===== config.mk =====
export PLATFORM = ihp-sg13g2
export DESIGN_NAME = apb_slave_adapter_ws
export DESIGN_NICKNAME = d
export VERILOG_FILES = /design/src/rtl/apb_slave_adapter_ws.sv
export SDC_FILE = /design/constraint.sdc
export NUM_CORES = 1
export LEC_CHECK = 0
export ABC_CLOCK_PERIOD_IN_PS = 2400
export BUFFER_PORTS_ARGS = -buffer_cell sg13g2_buf_1
export CORE_UTILIZATION = 48
export DETAILED_ROUTE_END_ITERATION = 10
export PLACE_DENSITY_LB_ADDON = 0.3
export SYNTH_ARGS = -nofsm -noshare
export SYNTH_HDL_FRONTEND = slang
export SYNTH_SLANG_ARGS = --single-unit

===== constraint.sdc =====
create_clock -name pclk -period 2.4 [get_ports pclk]
set_input_delay 0 -clock pclk [delete_from_list [all_inputs] [get_ports pclk]]
set_output_delay 0 -clock pclk [all_outputs]
set_load 0.02 [all_outputs]

===== src/rtl/apb_slave_adapter_ws.sv =====
// APB4 slave adapter with wait states: address-window decode, optional secure-only
// access, registered APB responses. Define APB_ADAPTER_TIMEOUT_EN to build the native-ack timeout.
module apb_slave_adapter_ws #(
  parameter int                    ADDR_WIDTH     = 32,
  parameter int                    DATA_WIDTH     = 32,
  parameter logic [ADDR_WIDTH-1:0] ADDR_LO        = '0,
  parameter logic [ADDR_WIDTH-1:0] ADDR_HI        = 'hFFF,
  parameter bit                    SECURE_ONLY    = 1'b0,
  parameter int                    TIMEOUT_CYCLES = 16
) (
  input  logic                    pclk,
  input  logic                    preset,
  input  logic [ADDR_WIDTH-1:0]   paddr,
  input  logic [2:0]              pprot,
  input  logic                    psel,
  input  logic                    penable,
  input  logic                    pwrite,
  input  logic [DATA_WIDTH-1:0]   pwdata,
  input  logic [DATA_WIDTH/8-1:0] pstrb,
  output logic [DATA_WIDTH-1:0]   prdata,
  output logic                    pready,
  output logic                    pslverr,
  output logic [ADDR_WIDTH-1:0]   reg_addr,
  output logic [DATA_WIDTH-1:0]   reg_wdata,
  output logic [DATA_WIDTH/8-1:0] reg_be,
  output logic                    reg_we,
  output logic                    reg_re,
  input  logic                    reg_ack,
  input  logic [DATA_WIDTH-1:0]   reg_rdata,
  input  logic                    reg_err
);

  typedef enum logic [1:0] {IDLE, REQ, WAIT, RESP} state_t;

  state_t                  state_q, state_d;
  logic                    write_q;
  logic                    start_req, capture, reject, timeout_hit;
  logic                    pslverr_d;
  logic [DATA_WIDTH-1:0]   prdata_d;
  logic [ADDR_WIDTH:0]     lo_diff;

  // The borrow out of paddr - ADDR_LO flags addresses below the window; the
  // remaining bits are the window offset presented as reg_addr.
  assign lo_diff = {1'b0, paddr} - {1'b0, ADDR_LO};
  assign reject  = lo_diff[ADDR_WIDTH] || (paddr > ADDR_HI) || (SECURE_ONLY && pprot[1]);

  logic unused_prot;
  assign unused_prot = pprot[2] ^ pprot[0];

`ifdef APB_ADAPTER_TIMEOUT_EN
  localparam int                TMO_W    = $clog2(TIMEOUT_CYCLES + 1);
  localparam logic [TMO_W-1:0]  TMO_LAST = TMO_W'(TIMEOUT_CYCLES - 1);

  logic [TMO_W-1:0] tmo_cnt_q;

  // Reaching TMO_LAST in an ack-less REQ/WAIT cycle means TIMEOUT_CYCLES cycles have gone by.
  assign timeout_hit = (tmo_cnt_q == TMO_LAST);

  always_ff @(posedge pclk) begin
    if (preset) begin
      tmo_cnt_q <= '0;
    end else if (start_req) begin
      tmo_cnt_q <= '0;
    end else if ((state_q == REQ || state_q == WAIT) && !reg_ack) begin
      tmo_cnt_q <= tmo_cnt_q + 1'b1;
    end
  end
`else
  logic unused_timeout;
  assign unused_timeout = ^TIMEOUT_CYCLES;
  assign timeout_hit    = 1'b0;
`endif

  always_comb begin
    // NOTE: every output of this block gets a default first, so no path can infer a latch.
    state_d   = state_q;
    start_req = 1'b0;
    capture   = 1'b0;
    pslverr_d = 1'b0;
    prdata_d  = '0;
    case (state_q)
      IDLE: begin
        if (psel && !penable) begin
          capture = 1'b1;
          if (reject) begin
            state_d   = RESP;
            pslverr_d = 1'b1;
          end else begin
            state_d   = REQ;
            start_req = 1'b1;
          end
        end
      end
      REQ, WAIT: begin
        // An ack in the timeout cycle takes priority over the timeout.
        if (reg_ack) begin
          state_d   = RESP;
          pslverr_d = reg_err;
          prdata_d  = write_q ? '0 : reg_rdata;
        end else if (timeout_hit) begin
          state_d   = RESP;
          pslverr_d = 1'b1;
        end else begin
          state_d = WAIT;
        end
      end
      RESP:    state_d = IDLE;
      default: state_d = IDLE;
    endcase
  end

  always_ff @(posedge pclk) begin
    // NOTE: state is updated with non-blocking assignments so all flops see pre-edge values.
    if (preset) begin
      state_q   <= IDLE;
      write_q   <= 1'b0;
      pready    <= 1'b0;
      pslverr   <= 1'b0;
      prdata    <= '0;
      reg_we    <= 1'b0;
      reg_re    <= 1'b0;
      reg_addr  <= '0;
      reg_wdata <= '0;
      reg_be    <= '0;
    end else begin
      state_q <= state_d;
      pready  <= (state_d == RESP);
      pslverr <= pslverr_d;
      prdata  <= prdata_d;
      reg_we  <= start_req && pwrite;
      reg_re  <= start_req && !pwrite;
      if (capture) begin
        write_q   <= pwrite;
        reg_addr  <= lo_diff[ADDR_WIDTH-1:0];
        reg_wdata <= pwdata;
        reg_be    <= pwrite ? pstrb : '1;
      end
    end
  end

endmodule

===== ihp-sg13g2_excerpts/config.mk =====
# Excerpt of ihp-sg13g2/config.mk
# The design's config.mk overrides what is set with ?=.
export DONT_USE_CELLS += \
sg13g2_lgcp_1 \
sg13g2_sighold \
sg13g2_slgcp_1 \
sg13g2_dfrbp_2
export IO_PLACER_V ?= Metal2
export IO_PLACER_H ?= Metal3
export MIN_ROUTING_LAYER    ?= Metal2
export MAX_ROUTING_LAYER    ?= Metal5

===== ihp-sg13g2_excerpts/tech.lef =====
# Excerpt of ihp-sg13g2/lef/sg13g2_tech.lef
LAYER Metal1
  TYPE ROUTING ;
  DIRECTION HORIZONTAL ;
  PITCH 0.42 ;
  WIDTH 0.16 ;
END Metal1
LAYER Metal2
  TYPE ROUTING ;
  DIRECTION VERTICAL ;
  PITCH 0.48 ;
  WIDTH 0.20 ;
END Metal2
LAYER Metal3
  TYPE ROUTING ;
  DIRECTION HORIZONTAL ;
  PITCH 0.42 ;
  WIDTH 0.20 ;
END Metal3
LAYER Metal4
  TYPE ROUTING ;
  DIRECTION VERTICAL ;
  PITCH 0.48 ;
  WIDTH 0.20 ;
END Metal4
LAYER Metal5
  TYPE ROUTING ;
  DIRECTION HORIZONTAL ;
  PITCH 0.42 ;
  WIDTH 0.20 ;
END Metal5
# Excerpt of ihp-sg13g2/lef/sg13g2_stdcell.lef
SITE CoreSite
  CLASS CORE ;
  SIZE 0.48 BY 3.78 ;
END CoreSite

===== ihp-sg13g2_excerpts/setRC.tcl =====
# Excerpt of ihp-sg13g2/setRC.tcl
# Resistance in kohm and capacitance in pF, per um of wire. Final timing uses extracted values instead.
set_layer_rc -layer Metal2 -resistance 2.53519E-03 -capacitance 1.69121E-04
set_layer_rc -layer Metal3 -resistance 1.54329E-03 -capacitance 1.82832E-04
set_layer_rc -layer Metal4 -resistance 6.31424E-04 -capacitance 1.66454E-04
set_layer_rc -layer Metal5 -resistance 6.84051E-04 -capacitance 8.57431E-05
set_wire_rc -signal -resistance 2.07259E-03 -capacitance 1.73072E-04
set_wire_rc -clock -resistance 2.48603E-03 -capacitance 1.44812E-04

===== ihp-sg13g2_excerpts/cells.lib =====
/* An excerpt, not the whole library; the values are those that the flow read. Cells: for some kinds
   of gate, the type with the most instances after synthesis (run 1). It also covers part of the
   worst setup path after synthesis (run 1). Some of that path's arcs have their delay table, in
   full. The other tables are samples, cut to their first index points. Everything else is left out.
   */
/* ihp-sg13g2/lib/sg13g2_stdcell_typ_1p20V_25C.lib */
library (sg13g2_stdcell_typ_1p20V_25C) {
  delay_model : table_lookup;
  capacitive_load_unit (1,pf);
  leakage_power_unit : "1pW";
  time_unit : "1ns";
  voltage_unit : "1V";
  input_threshold_pct_fall : 50;
  input_threshold_pct_rise : 50;
  nom_temperature : 25;
  nom_voltage : 1.2;
  output_threshold_pct_fall : 50;
  output_threshold_pct_rise : 50;
  slew_lower_threshold_pct_fall : 20;
  slew_lower_threshold_pct_rise : 20;
  slew_upper_threshold_pct_fall : 80;
  slew_upper_threshold_pct_rise : 80;
  operating_conditions (sg13g2_stdcell_typ_1p20V_25C) {
    process : 1;
    temperature : 25;
    voltage : 1.2;
  }
  power_lut_template (POWER_7x7ds1) {
    variable_1 : input_transition_time;
    variable_2 : total_output_net_capacitance;
  }
  lu_table_template (TIMING_DELAY_7x7ds1) {
    variable_1 : input_net_transition;
    variable_2 : total_output_net_capacitance;
  }
  power_lut_template (passive_POWER_7x1ds1) {
    variable_1 : input_transition_time;
  }
  cell (sg13g2_a21oi_1) {
    area : 9.072;
    cell_leakage_power : 114.477;
    pin (Y) {
      direction : "output";
      function : "!((A1*A2)+B1)";
    }
    pin (A1) {
      direction : "input";
      capacitance : 0.00301392;
    }
    pin (A2) {
      direction : "input";
      capacitance : 0.00304949;
    }
    pin (B1) {
      direction : "input";
      capacitance : 0.00287829;
    }
  }
  cell (sg13g2_dfrbpq_1) {
    area : 48.9888;
    cell_leakage_power : 510.516;
    pin (Q) {
      direction : "output";
      function : "IQ";
      timing () {
        related_pin : "CLK";
        timing_sense : non_unate;
        timing_type : rising_edge;
        cell_fall (TIMING_DELAY_7x7ds1) {
          index_1 ("0.0186, 0.0966, 0.174, 0.3294, 0.6408, 1.263, 2.5074");
          index_2 ("0.001, 0.0234, 0.039, 0.0648, 0.108, 0.18, 0.3");
          values ( \
            "0.154285, 0.209118, 0.243731, 0.300859, 0.396453, 0.555453, 0.820278", \
            "0.191894, 0.246853, 0.281603, 0.338701, 0.434144, 0.593605, 0.857955", \
            "0.217177, 0.272107, 0.306819, 0.363899, 0.459339, 0.618299, 0.883161", \
            "0.253708, 0.308658, 0.343414, 0.400468, 0.495945, 0.654813, 0.919667", \
            "0.304544, 0.359502, 0.394272, 0.451322, 0.546755, 0.705678, 0.97054", \
            "0.373717, 0.428682, 0.463415, 0.520528, 0.615938, 0.774976, 1.03977", \
            "0.460282, 0.51517, 0.549932, 0.607023, 0.702482, 0.861511, 1.12629" \
          );
        }
      }
    }
    pin (CLK) {
      direction : "input";
      capacitance : 0.00276968;
      internal_power () {
        rise_power (passive_POWER_7x1ds1) {
          index_1 ("0.0186, 0.0966");
          values ( \
            "0.0110468, 0.0106605" \
          );
        }
      }
    }
    pin (D) {
      direction : "input";
      capacitance : 0.00141962;
    }
    pin (RESET_B) {
      direction : "input";
      capacitance : 0.00508666;
    }
    ff (IQ,IQN) {
      clear : "RESET_B'";
      clocked_on : "CLK";
      next_state : "D";
    }
  }
  cell (sg13g2_nand2_1) {
    area : 7.2576;
    cell_leakage_power : 81.2456;
    pin (Y) {
      direction : "output";
      function : "!(A*B)";
      internal_power () {
        related_pin : "B";
        rise_power (POWER_7x7ds1) {
          index_1 ("0.0186, 0.0966, 0.174");
          index_2 ("0.001, 0.0234, 0.039");
          values ( \
            "0.00191815, 0.00206323, 0.00203896", \
            "0.00176814, 0.00192937, 0.00193448", \
            "0.00188254, 0.00186873, 0.00190522" \
          );
        }
      }
    }
    pin (A) {
      direction : "input";
      capacitance : 0.00288593;
    }
    pin (B) {
      direction : "input";
      capacitance : 0.00297812;
    }
  }
  cell (sg13g2_nor3_2) {
    area : 16.3296;
    pin (Y) {
      direction : "output";
      function : "!(A+B+C)";
      timing () {
        related_pin : "C";
        timing_sense : negative_unate;
        timing_type : combinational;
        cell_rise (TIMING_DELAY_7x7ds1) {
          index_1 ("0.0186, 0.0966, 0.174, 0.3294, 0.6408, 1.263, 2.5074");
          index_2 ("0.001, 0.0468, 0.078, 0.1296, 0.216, 0.36, 0.6");
          values ( \
            "0.0462979, 0.253526, 0.390759, 0.617562, 0.997037, 1.62928, 2.68308", \
            "0.0695274, 0.282839, 0.420789, 0.648393, 1.02916, 1.66096, 2.71514", \
            "0.0837911, 0.313448, 0.451341, 0.678827, 1.05892, 1.69223, 2.74592", \
            "0.103388, 0.372808, 0.514885, 0.74282, 1.1224, 1.75539, 2.80949", \
            "0.131708, 0.469908, 0.631673, 0.872589, 1.25616, 1.88833, 2.94145", \
            "0.171893, 0.606864, 0.806901, 1.08925, 1.50625, 2.1514, 3.20189", \
            "0.229713, 0.794729, 1.05377, 1.40776, 1.91268, 2.63493, 3.73142" \
          );
        }
      }
    }
    pin (A) {
      direction : "input";
      capacitance : 0.00575969;
    }
    pin (B) {
      direction : "input";
      capacitance : 0.0057518;
    }
    pin (C) {
      direction : "input";
      capacitance : 0.00557185;
    }
  }
}

---- Word level (Yosys, flattened, before mapping) ----
Index checks and enable logic that the tools add are counted.
word-level totals
  input port bits ......................... 110
  word-level logic and storage cells ...... 39
  register bits ........................... 107
  output and inout port bits .............. 104
operators by class
  $lt $le $gt $ge ......................... 1
  equality and inequality tests ........... 4
  multiplexer cells ....................... 14
  reduce and logical (&&, ||, !) cells .... 8
  bitwise operators ....................... 2
operators with widths
  cell                                                             number
  greater-than comparator 32 x 12 -> 1 bit, second input constant  1
  2-to-1 mux 1 bit                                                 9
  == test 2 bit, second input constant                             3
  case mux 2 bit (3 select lines)                                  1
  2-to-1 mux 2 bit                                                 2
  2-to-1 mux 4 bit                                                 1
  OR reduction 4 bit                                               1
  logical AND 1 bit                                                3
  == test 2 x 1 -> 1 bit, second input constant                    1
  zero test 1 bit                                                  2
  zero test 2 bit                                                  1
  NOT 1 bit                                                        2
  case mux 1 bit (2 select lines)                                  1
  OR reduction 2 bit                                               1

---- Depth between registers and ports, before layout ----
Gate-level depths: netlist (run 1).
  depth after elaboration ................. 5
  depth in mapped cells ................... 6
  gate-level depth less buffers ........... 4

---- Worst setup path before layout (run 1) ----
OpenSTA, ideal clock, no wires.
  path type ............................... reg-to-reg
  start point ............................. register state_q[1]
  end point ............................... register prdata[0]
  period minus slack after synthesis ...... 0.926 ns
  library setup time ...................... 0.116 ns
  path slack .............................. 1.474 ns
  cell stages (with the launch flop) ...... 6
  data required time ...................... 2.284 ns
  arrival time ............................ 0.810 ns
  path buffers ............................ 1
  path through ............................ dfrbpq_1 > xnor2_1 > nand2b_2 > nor3_2 > buf_8 > and2_1
between the ends
  word-level cells in the longest chain between the ends .. 4
  elaborated cells between the ends (all ways) .. 5
  those cells by class .................... 2 x eq/ne; 1 x bitwise; 2 x reduce/logical
RTL lines
  what                                                            RTL line  RTL
  start, declared                                                 35        state_t state_q, state_d;
  start signal, assigned                                          126       state_q <= state_d;
  == test 2 x 1 -> 1 bit / == test 2 bit (equally long branches)  81        case (state_q)
  OR reduction 2 bit *                                            81
  NOT 1 bit (no line) *                                           -
  OR reduction 4 bit (no line) *                                  -
  end signal, assigned                                            129       prdata <= prdata_d;
  end, declared                                                   20        output logic [DATA_WIDTH-1:0] prdata,
Mark *: on every way between the ends. The rest lies on a longest branch, timed or not.
A chain may end at the register's enable or synchronous reset.

---- Worst setup path in the final report (run 1) ----
  start point ............................. register state_q[1]
  end point ............................... register reg_be[2]
between the ends
  word-level cells in the longest chain between the ends .. 2
RTL lines
  what                  RTL line  RTL
  zero test 2 bit       81
  2-to-1 mux 1 bit      81
  end signal, assigned  136       reg_be <= pwrite ? pstrb : '1;
  end, declared         25        output logic [DATA_WIDTH/8-1:0] reg_be,
No other way between the ends.

---- Cells and area after synthesis (run 1), for the excerpt's cell types ----
instances and area
  cell type                      number  total area (um^2)
  nand2_1                        131     950.7
  dfrbpq_1                       107     5241.8
  a21oi_1                        67      607.8
  nor3_2                         2       32.7
  types not in the excerpt (19)  93      914.5
  total                          400     7747.5

---- Worst setup path after synthesis (run 1), arc by arc ----
OpenSTA, ideal clock, no wires.
start of the path
  path type ............................... reg-to-reg
  launch clock arrival .................... 0.0000 ns
arcs
  cell type  timing arc  edges       input slew (ns)  fanout  load capacitance (pF)  arc delay (ns)  arrival at the output (ns)
  dfrbpq_1   CLK->Q      rise->fall  0.0000           3       0.0110                 0.1699          0.1699
  xnor2_1    A->Y        fall->fall  0.0433           2       0.0052                 0.1006          0.2705
  nand2b_2   A_N->Y      fall->fall  0.0538           3       0.0112                 0.1247          0.3952
  nor3_2     C->Y        fall->rise  0.0492           5       0.0313                 0.1941          0.5893
  buf_8      A->X        rise->rise  0.2293           10      0.0259                 0.1413          0.7306
  and2_1     B->X        rise->rise  0.0361           1       0.0014                 0.0791          0.8097
at the end point
  arrival time ............................ 0.8097 ns
  data required time ...................... 2.2841 ns
  path slack .............................. 1.4745 ns

==> results of run 1 <==
flip-flops by register name, summed over array words and instances (netlist names):
signal	count
reg_we	1
reg_be	4
reg_re	1
pslverr	1
state_q	2
write_q	1
pready	1
reg_addr	32
prdata	32
reg_wdata	32
worst max-delay path: stages (launching register included):
cell and delay [ns]:
dfrbpq_1 0.20, or2_2 0.16, or3_1 0.25, buf_1 0.16, nor3_1 0.10, nor3_1 0.06, dlygate4sd3_1 0.39
cells in the final DEF, fill, tap and decap left out:
master,count
nor3_2,2
a21o_1,1
nor2_1,5
xnor2_1,1
a21oi_1,67
tiehi,107
inv_1,8
or3_1,1
buf_4,1
dlygate4sd3_1,110
or2_1,1
nor4_1,7
nand2_1,131
buf_8,16
nor3_1,8
a221oi_1,1
dfrbpq_1,107
nand3_1,2
buf_1,248
o21ai_1,1
and2_1,32
or2_2,1
nand2b_2,1
logic make-up (layout without fill, tap and decap cells):
group	count (synthesis)	count (layout)	share of synthesized area, %
compound gates	70	70	8.31
xor+xnor	1	1	0.187
buf+inv	30	383	4.07
flops	107	107	67.7
other cells	1	107	0.0937
simple gates	191	191	19.7
through the flow:
stage | util (%) | total power (uW) | std cells | setup WS [ns]
6_report | 77.4 | 3990 | 859 | 0.958
5_1_grt | 77.4 | 4130 | 859 | 0.837
4_1_cts | 77.4 | 3990 | 859 | 0.973
3_5_place_dp | 63.4 | 2940 | 727 | 1.01
3_3_place_gp | 63.4 | 2930 | 727 | 1.05
2_1_floorplan | - | 2810 | 506 | 1.47
routing by layer:
layer / GRT usage, % / vias up / part of all wire [%]
Metal3: 16.1 / 148 / 40
Metal4: 0.552 / 2 / 4.1
Metal5: 0 / - / 0.0088
Metal1: - / 2191 / -
Metal2: 32.1 / 2034 / 56
layout make-up:
class                      count  share of cell area [%]
clock inverter                 5                   0.222
tie                          107                    6.35
clock buffer                  17                    3.20
multi-input combinational    262                    17.8
sequential                   107                    42.9
timing repair buffer         358                    29.4
inverter                       3                   0.133
repair_timing:
| action | 4_1_cts | 5_1_grt |
|---|---|---|
| hold buffers | 110 | 0 |
| resized for setup | 0 | 0 |
| endpoints found under the hold margin | 106 | 0 |
worst max-delay path by stage:
stage	endpoint	start
after global routing	reg_wdata[10]	state_q[1]
after CTS	reg_be[0]	state_q[1]
final	reg_be[2]	state_q[1]
after floorplan	prdata[0]	state_q[1]
after global placement	reg_wdata[9]	state_q[1]
after detailed placement	reg_wdata[12]	state_q[1]
power breakdown:
| group | switching, uW | internal (uW) |
|---|---|---|
| Combinational | 258 | 214 |
| Sequential | 31.7 | 2550 |
| Clock | 433 | 509 |
==> impl_metrics.csv, run 1 <==
group,metric,value,unit
outcome,outcome,"complete, but fails checks",
outcome,violations,"max-fanout violations",
floorplan,core_area,15800,um2
setup_path,path_class,"flop to flop",
synth,ys_seq_area_share,67.7,%
run,maxCapViolations,0,
cts,clock-sinks,107,
floorplan,row_count,33,
grt,grt-ovfl-total,0,
floorplan,num_io_pins,214,
setup_path,cp_max_fo,8,
placed_design,hpwl,14500,um
power_and_ir_drop,leakagePower,0.315,uW
hold_path,hp-start,"penable",
timing,fanout_violations,1,
detailed_routing,route.metal3.wl,9120,um
timing,fin_crit,1.44,ns
detailed_routing,drt_iter0_drc,251,
synth,synth_cell_types,23,
placed_design,post_dp_cell_area,10000,um2
detailed_routing,wire_per_inst,26.4,um
synth,netlist_top_cells_count,"131 x nand2_1, 107 x dfrbpq_1, 67 x a21oi_1",
timing,skew,0.00465,ns
timing,rsz0062_at_grt,"no",
floorplan,die_y,162,um
cts,root_buffer,"buf_4",
synth,synthCells,400,
placed_design,gp_congestion,0.570,
setup_path,r2r_setup_slack,0.96,ns
cts,path_clk_slew,0.04,ns
timing,slew_viol_final,0,
synth,synthFlopType,"dfrbpq_1",
power_and_ir_drop,ir_drop,7.39,mV
final_layout,nets,966,
timing,setup_violations,0,
floorplan,start_util,49.0,%
cts,cts_buffer_depth,2,
grt,grt_max_degree,17,
setup_path,required,2.61,ns
final_layout,fin_area,12200,um2
hold_path,min_to,"reg_addr[23]",
cts,postCtsSetupBuffers,0,
detailed_routing,antenna_left,0,
final_layout,drive_gt1_share,2.44,%
cts,htreeDepth,4,
timing,hold_viol_final,0,
synth,synth-seq-cells,107,
synth,synth_most_common_cell,"nand2_1",
floorplan,die_w,162,um
detailed_routing,route.detailed.drc,0,
grt,antenna_found_initial,0,
synth,synth.top_cells.by_area,"dfrbpq_1 68%, nand2_1 12%, a21oi_1 7.8%",
timing,whs,0.0988,ns
cts,clock_latency,0.33,ns
final_layout,syn2layout_area_growth,57.9,%
setup_path,r2r-start,"state_q[1]",
synth,yosysWarningCount,1,
final_layout,multi_input_area,2180,um2
timing,fmax,693,MHz
setup_path,r2r_end,"reg_be[2]",
timing,post-route-period-util,60.1,%
setup_path,cp.arrival,1.65,ns
setup_path,r2r_cells,6,
grt,grt_pass1_vias,4511,
setup_path,critPathCaptureType,"flop",
synth,yosys.area.top_type,"dfrbpq_1",
detailed_routing,vias,4375,
grt,grt_pass1_wl,34200,um
hold_path,hold_path_class,"input port to flop",
detailed_routing,drt-pass1-iter-count,4,
floorplan,taps,0,
placed_design,io_buffers,210,
final_layout,regArea,5240,um2
synth,netlist.area_leader.share,67.7,%
cts,cts_tree,"done",
detailed_routing,viasPerCell,5.09,
grt,grt_util_all_layers,11.7,%
detailed_routing,routed_wl,22700,um
detailed_routing,wl_metal2,12600,um
synth,netlist_area,7750,um2
cts,cts_buffers,17,
final_layout,num_antenna_cells,0,
detailed_routing,wl_metal4,940,um
power_and_ir_drop,power-per-cell-area,326,nW/um2
timing,relSlewSlack,91.9,%
setup_path,critPathLaunchType,"flop",
final_layout,n_fill_cell,628,
synth,synth.avg_cell_area,19.4,um2
floorplan,dieArea,26300,um2
timing,fin_setup_tns,0,ns
hold_path,whs_path_depth,5,
timing,worst_pin_slew,0.202,ns
(Power assumes the default switching activity.)
==> inputs of run 2 (changes only) <==
Settings changed: ABC_AREA set to 1, ABC_CLOCK_PERIOD_IN_PS 2400 to 1200, CORE_UTILIZATION 48 to 44.
Clock period 2.4 ns to 1.2 ns, I/O delays scaled along.
==> run 2 against run 1 <==
Compared with the run above: the flow still finishes with violations (max-fanout violations); via count fell by 6.1%; die area rose by 9.9%; synthesized cell count rose by 3.0%; worst setup slack got worse by 0.83 ns; critical path depth did not move; largest power group unchanged; highest routed layer is now Metal4.
==> impl_metrics.csv, run 2 <==
group,metric,value,unit
timing,fin_crit,1.07,ns
run,maxCapViolations,0,
timing,setup_violations,0,
detailed_routing,viasPerCell,4.70,
synth,synthFlopType,"dfrbpq_1",
detailed_routing,antenna_left,0,
synth,synth.top_cells.by_area,"dfrbpq_1 65%, a21oi_1 8.2%, o21ai_1 7.7%",
placed_design,hpwl,14400,um
floorplan,taps,0,
cts,htreeDepth,4,
detailed_routing,route.detailed.drc,0,
cts,root_buffer,"buf_4",
placed_design,gp_congestion,0.571,
placed_design,io_buffers,210,
cts,cts_buffer_depth,2,
synth,yosysWarningCount,1,
grt,grt-ovfl-total,0,
power_and_ir_drop,leakagePower,0.431,uW
timing,fin_setup_tns,0,ns
setup_path,cp.arrival,1.28,ns
synth,netlist_area,8010,um2
setup_path,critPathLaunchType,"flop",
detailed_routing,wire_per_inst,23.2,um
detailed_routing,drt_iter0_drc,210,
timing,fanout_violations,1,
synth,synth_compound_area_share,16.0,%
setup_path,path_class,"flop to flop",
final_layout,drive_gt1_share,8.01,%
synth,synth_most_common_cell,"dfrbpq_1",
synth,ys_seq_area_share,65.5,%
detailed_routing,drt-pass1-iter-count,4,
grt,antenna_found_initial,0,
final_layout,num_antenna_cells,0,
floorplan,start_util,45.0,%
detailed_routing,routed_wl,20200,um
setup_path,cp_max_fo,8,
final_layout,final_common_cell,"buf_1",
final_layout,reg_top3,"prdata (32), reg_addr (32), reg_wdata (32)",
floorplan,die_w,170,um
synth,synth_cell_types,23,
cts,path_clk_slew,0.04,ns
synth,synth-seq-cells,107,
final_layout,mostFrequentLayoutCells,"240 x buf_1, 107 x dfrbpq_1, 107 x tiehi",
cts,clock-sinks,107,
setup_path,required,1.41,ns
synth,synthCells,412,
power_and_ir_drop,ir_drop,7.04,mV
grt,grt_pass1_vias,4310,
synth,synth_simple_gate_area_share,8.41,%
cts,cts_resized,0,
cts,clock_latency,0.33,ns
synth,synthXorXnorAreaFrac,0,%
timing,hold_viol_final,0,
placed_design,dp.cells,747,
synth,netlist.area_leader.share,65.5,%
timing,post-route-period-util,89.4,%
timing,worst_pin_slew,0.198,ns
hold_path,hold_path_class,"input port to flop",
timing,relSlewSlack,92.1,%
timing,rsz0062_at_grt,"no",
cts,cts_buffers,17,
synth,yosys.area.top_type,"dfrbpq_1",
timing,skew,0.00466,ns
timing,slew_viol_final,0,
synth,synth.avg_cell_area,19.4,um2
timing,fmax,932,MHz
final_layout,syn2layout_area_growth,55.4,%
floorplan,row_count,35,
outcome,outcome,"complete, but fails checks",
floorplan,dieArea,28900,um2
grt,grt_pass1_wl,31000,um
floorplan,die_y,170,um
synth,synthMuxAreaShare,0,%
synth,netlist_top_cells_count,"107 x dfrbpq_1, 72 x a21oi_1, 72 x inv_1",
final_layout,nets,981,
cts,cts_tree,"done",
outcome,violations,"max-fanout violations",
floorplan,core_area,17800,um2
power_and_ir_drop,power-per-cell-area,646,nW/um2
floorplan,num_io_pins,214,
detailed_routing,vias,4108,
synth,synth_comb_area_leader,"compound AO/OA/AOI/OAI gates",
setup_path,critPathCaptureType,"flop",
grt,grt_util_all_layers,9.60,%
grt,grt_max_degree,17,
final_layout,final_cells,874,
run 2: kinds of logic (layout without fill, tap and decap cells):
group	Yosys count	after routing
other cells	1	107
simple gates	63	63
buf+inv	100	456
flops	107	107
compound gates	141	141
run 2: final timing paths:
| check | startpoint | endpoint | slack (ns) | cells past startpoint |
|---|---|---|---|---|
| setup / recovery | state_q[0] | prdata[21] | 0.13 | 6 |
| hold / removal | penable | reg_addr[18] | 0.04 | 5 |
| setup reg to reg | state_q[0] | prdata[21] | 0.13 | 6 |
| hold reg to reg | reg_wdata[23] | reg_wdata[23] | 0.29 | 2 |
run 2: metrics by stage:
stage / total power (uW) / area (um2) / setup slack (ns) / hold slack [ns] / util (%)
global route: 8310 / 12400 / 0.0293 / 0.0440 / 70.0
CTS: 8070 / 12400 / 0.134 / 0.0290 / 70.0
floorplan: 5700 / 8780 / 0.350 / 0.0578 / -
detailed placement: 5990 / 10300 / 0.142 / 0.150 / 58.0
finish: 8040 / 12400 / 0.127 / 0.0371 / 70.0
global placement: 5970 / 10300 / 0.176 / 0.154 / 58.0
run 2: critical path, cell delays in order, from the launching register on:
cell and delay [ns]:
dfrbpq_1 0.19, nand2_2 0.04, nor2b_2 0.13, nand2_2 0.06
or3_1 0.25, buf_2 0.19, nor2b_2 0.07
run 2: power breakdown:
part	internal, uW	switching, uW
Combinational	463	524
Sequential	5120	66.8
Clock	1020	844
Total	6600	1430
run 2: layer usage:
layer | global-route usage, % | routed length, um
Metal5 | 0 | 0
Metal2 | 26.4 | 12000
Metal3 | 13.1 | 7640
Metal4 | 0.538 | 637
run 2: repair_timing:
action,4_1_cts,5_1_grt
setup buffers,0,0
hold endpoints to repair,107,0
hold buffers,105,0
run 2: final cells by class:
cell class	count	area, um2
inverters	74	410
multi-input cells	204	1960
flip-flops and latches	107	5240
tie cells	107	777
fillers	802	5340
clock buffers	17	392
clock inverters	5	27.2
repair buffers	360	3640
==> inputs of run 3 (changes only) <==
Settings changed: RECOVER_POWER set to 50.
==> run 3 against run 2 <==
Compared with the run above: the flow still finishes with violations (max-fanout violations); die area stayed put; clock skew hardly changed; critical path depth is 1 higher; sequential cell count stayed put; clock power hardly changed; final area is 0.13% lower; sequential power hardly changed; final cell count stayed put; global-route usage stayed put; largest power group unchanged; worst setup slack worse by 0.012 ns.
==> impl_metrics.csv, run 3 (same netlist as run 2, synthesis figures left out) <==
group,metric,value,unit
setup_path,critPathSlowestCell,"dfrbpq_1",
setup_path,path_depth,7,
final_layout,final_cells,874,
detailed_routing,antenna_left,0,
power_and_ir_drop,clockPowerShare,23.2,%
floorplan,core_area,17800,um2
grt,grt_util_all_layers,9.60,%
final_layout,nets,981,
final_layout,reg_top3,"prdata (32), reg_addr (32), reg_wdata (32)",
timing,hold_viol_final,0,
final_layout,multi_input_area,1960,um2
final_layout,syn2layout_area_growth,55.2,%
outcome,outcome,"complete, but fails checks",
setup_path,critPathBufInv,3,
power_and_ir_drop,ir_drop,7.06,mV
floorplan,taps,0,
final_layout,regArea,5240,um2
cts,root_buffer,"buf_4",
hold_path,hold_path_class,"input port to flop",
setup_path,path_class,"flop to flop",
setup_path,crit_top_cell,"buf_1",
setup_path,critPathLaunchType,"flop",
cts,htreeDepth,4,
power_and_ir_drop,p_comb_share,12.2,%
grt,antenna_found_initial,0,
detailed_routing,wire_per_inst,23.2,um
final_layout,drive_gt1_share,7.89,%
setup_path,cp.arrival,1.30,ns
setup_path,r2r_cells,7,
floorplan,start_util,45.0,%
floorplan,num_io_pins,214,
floorplan,die_y,170,um
floorplan,die_w,170,um
grt,grt_max_degree,17,
detailed_routing,drt-pass1-iter-count,4,
grt,grt-ovfl-total,0,
grt,grt_pass1_vias,4310,
timing,fin_crit,1.09,ns
power_and_ir_drop,p_seq_share,64.6,%
final_layout,mostFrequentLayoutCells,"241 x buf_1, 107 x dfrbpq_1, 107 x tiehi",
power_and_ir_drop,leakagePower,0.431,uW
timing,worst_pin_slew,0.197,ns
setup_path,cp_max_fo,8,
floorplan,dieArea,28900,um2
final_layout,num_antenna_cells,0,
grt,grt_pass1_wl,31000,um
detailed_routing,drt_iter0_drc,215,
floorplan,row_count,35,
power_and_ir_drop,power-per-cell-area,646,nW/um2
timing,rsz0062_at_grt,"no",
timing,post-route-period-util,90.5,%
timing,relSlewSlack,92.2,%
cts,clock-sinks,107,
detailed_routing,route.detailed.drc,0,
setup_path,crit_path_cell_trace,"nor2_2, nand2_1, buf_1, buf_2, buf_1, o21ai_1, a21oi_1",
power_and_ir_drop,p_int,6600,uW
setup_path,required,1.41,ns
timing,fin_setup_tns,0,ns
timing,fmax,921,MHz
final_layout,final_common_cell,"buf_1",
run,maxCapViolations,0,
placed_design,gp_congestion,0.571,
cts,postCtsSetupBuffers,0,
timing,skew,0.00495,ns
timing,slew_viol_final,0,
cts,path_clk_slew,0.04,ns
setup_path,max_stage_delay,0.19,ns
cts,cts_buffer_depth,2,
cts,cts_buffers,17,
detailed_routing,routed_wl,20300,um
setup_path,critical_path.top_delay_family,"buffers and inverters",
cts,cts_tree,"done",
power_and_ir_drop,switching_power,1430,uW
hold_path,whs_path_depth,5,
placed_design,io_buffers,210,
timing,setup_violations,0,
detailed_routing,viasPerCell,4.70,
setup_path,critPathCaptureType,"flop",
power_and_ir_drop,swShare,17.8,%
cts,clock_latency,0.33,ns
placed_design,dp.cells,747,
outcome,violations,"max-fanout violations",
timing,fanout_violations,1,
placed_design,hpwl,14400,um
final_layout,n_fill_cell,804,
detailed_routing,vias,4105,
-- run 3: changes by cell type in the layout (fill, tap and decap cells not counted) --
| cell | delta |
|---|---|
| buf_1 | +1 |
| buf_8 | -1 |
-- run 3: layer usage --
metal / vias up / wire length (um) / GRT usage [%]
Metal5: - / 0 / 0
Metal2: 1809 / 12000 / 26.4
Metal1: 2215 / - / -
Metal3: 81 / 7640 / 13.1
Metal4: 0 / 631 / 0.538
-- run 3: tightest hold or removal path, cell delays in order --
cell and delay (ns):
buf_1 0.05, nor2b_1 0.04, nand2_1 0.06, buf_8 0.10
a21oi_1 0.06
-- run 3: area by class of cell --
class                           count  share of cell area (%)
Tie cell                          107                    6.25
Timing Repair Buffer              360                    29.2
Sequential cell                   107                    42.2
Inverter                           74                    3.30
Clock inverter                      5                   0.219
Clock buffer                       17                    3.15
Multi-Input combinational cell    204                    15.7
-- run 3: path summary, 6_finish.rpt --
| path | startpoint | to | slack (ns) |
|---|---|---|---|
| setup reg to reg | state_q[1] | reg_wdata[25] | 0.11 |
| hold / removal | penable | reg_addr[18] | 0.006 |
| hold reg to reg | reg_wdata[23] | reg_wdata[23] | 0.29 |
| setup / recovery | state_q[1] | reg_wdata[25] | 0.11 |
-- run 3: what timing repair did --
item | 4_1_cts | 5_1_grt
endpoints found under the hold margin | 107 | 0
hold buffers | 105 | 0
gates resized for setup | 0 | 0
-- run 3: power by group through the flow --
stage	clock network (uW)	logic [uW]	registers, uW
after floorplan	0	348	5360
after global placement	0	739	5230
after detailed placement	0	753	5240
after CTS	1920	967	5180
after global routing	2040	1070	5200
final	1860	983	5190
-- run 3: stage by stage --
step / setup slack (ns) / utilization, % / instance area, um2 / total power (uW) / hold WS [ns]
after floorplan: 0.350 / - / 8780 / 5700 / 0.0578
final: 0.114 / 69.9 / 12400 / 8030 / 0.00598
after CTS: 0.134 / 70.0 / 12400 / 8070 / 0.0290
after global routing: 0.0240 / 69.9 / 12400 / 8310 / 0.0116
after detailed placement: 0.142 / 58.0 / 10300 / 5990 / 0.150
after global placement: 0.176 / 58.0 / 10300 / 5970 / 0.154
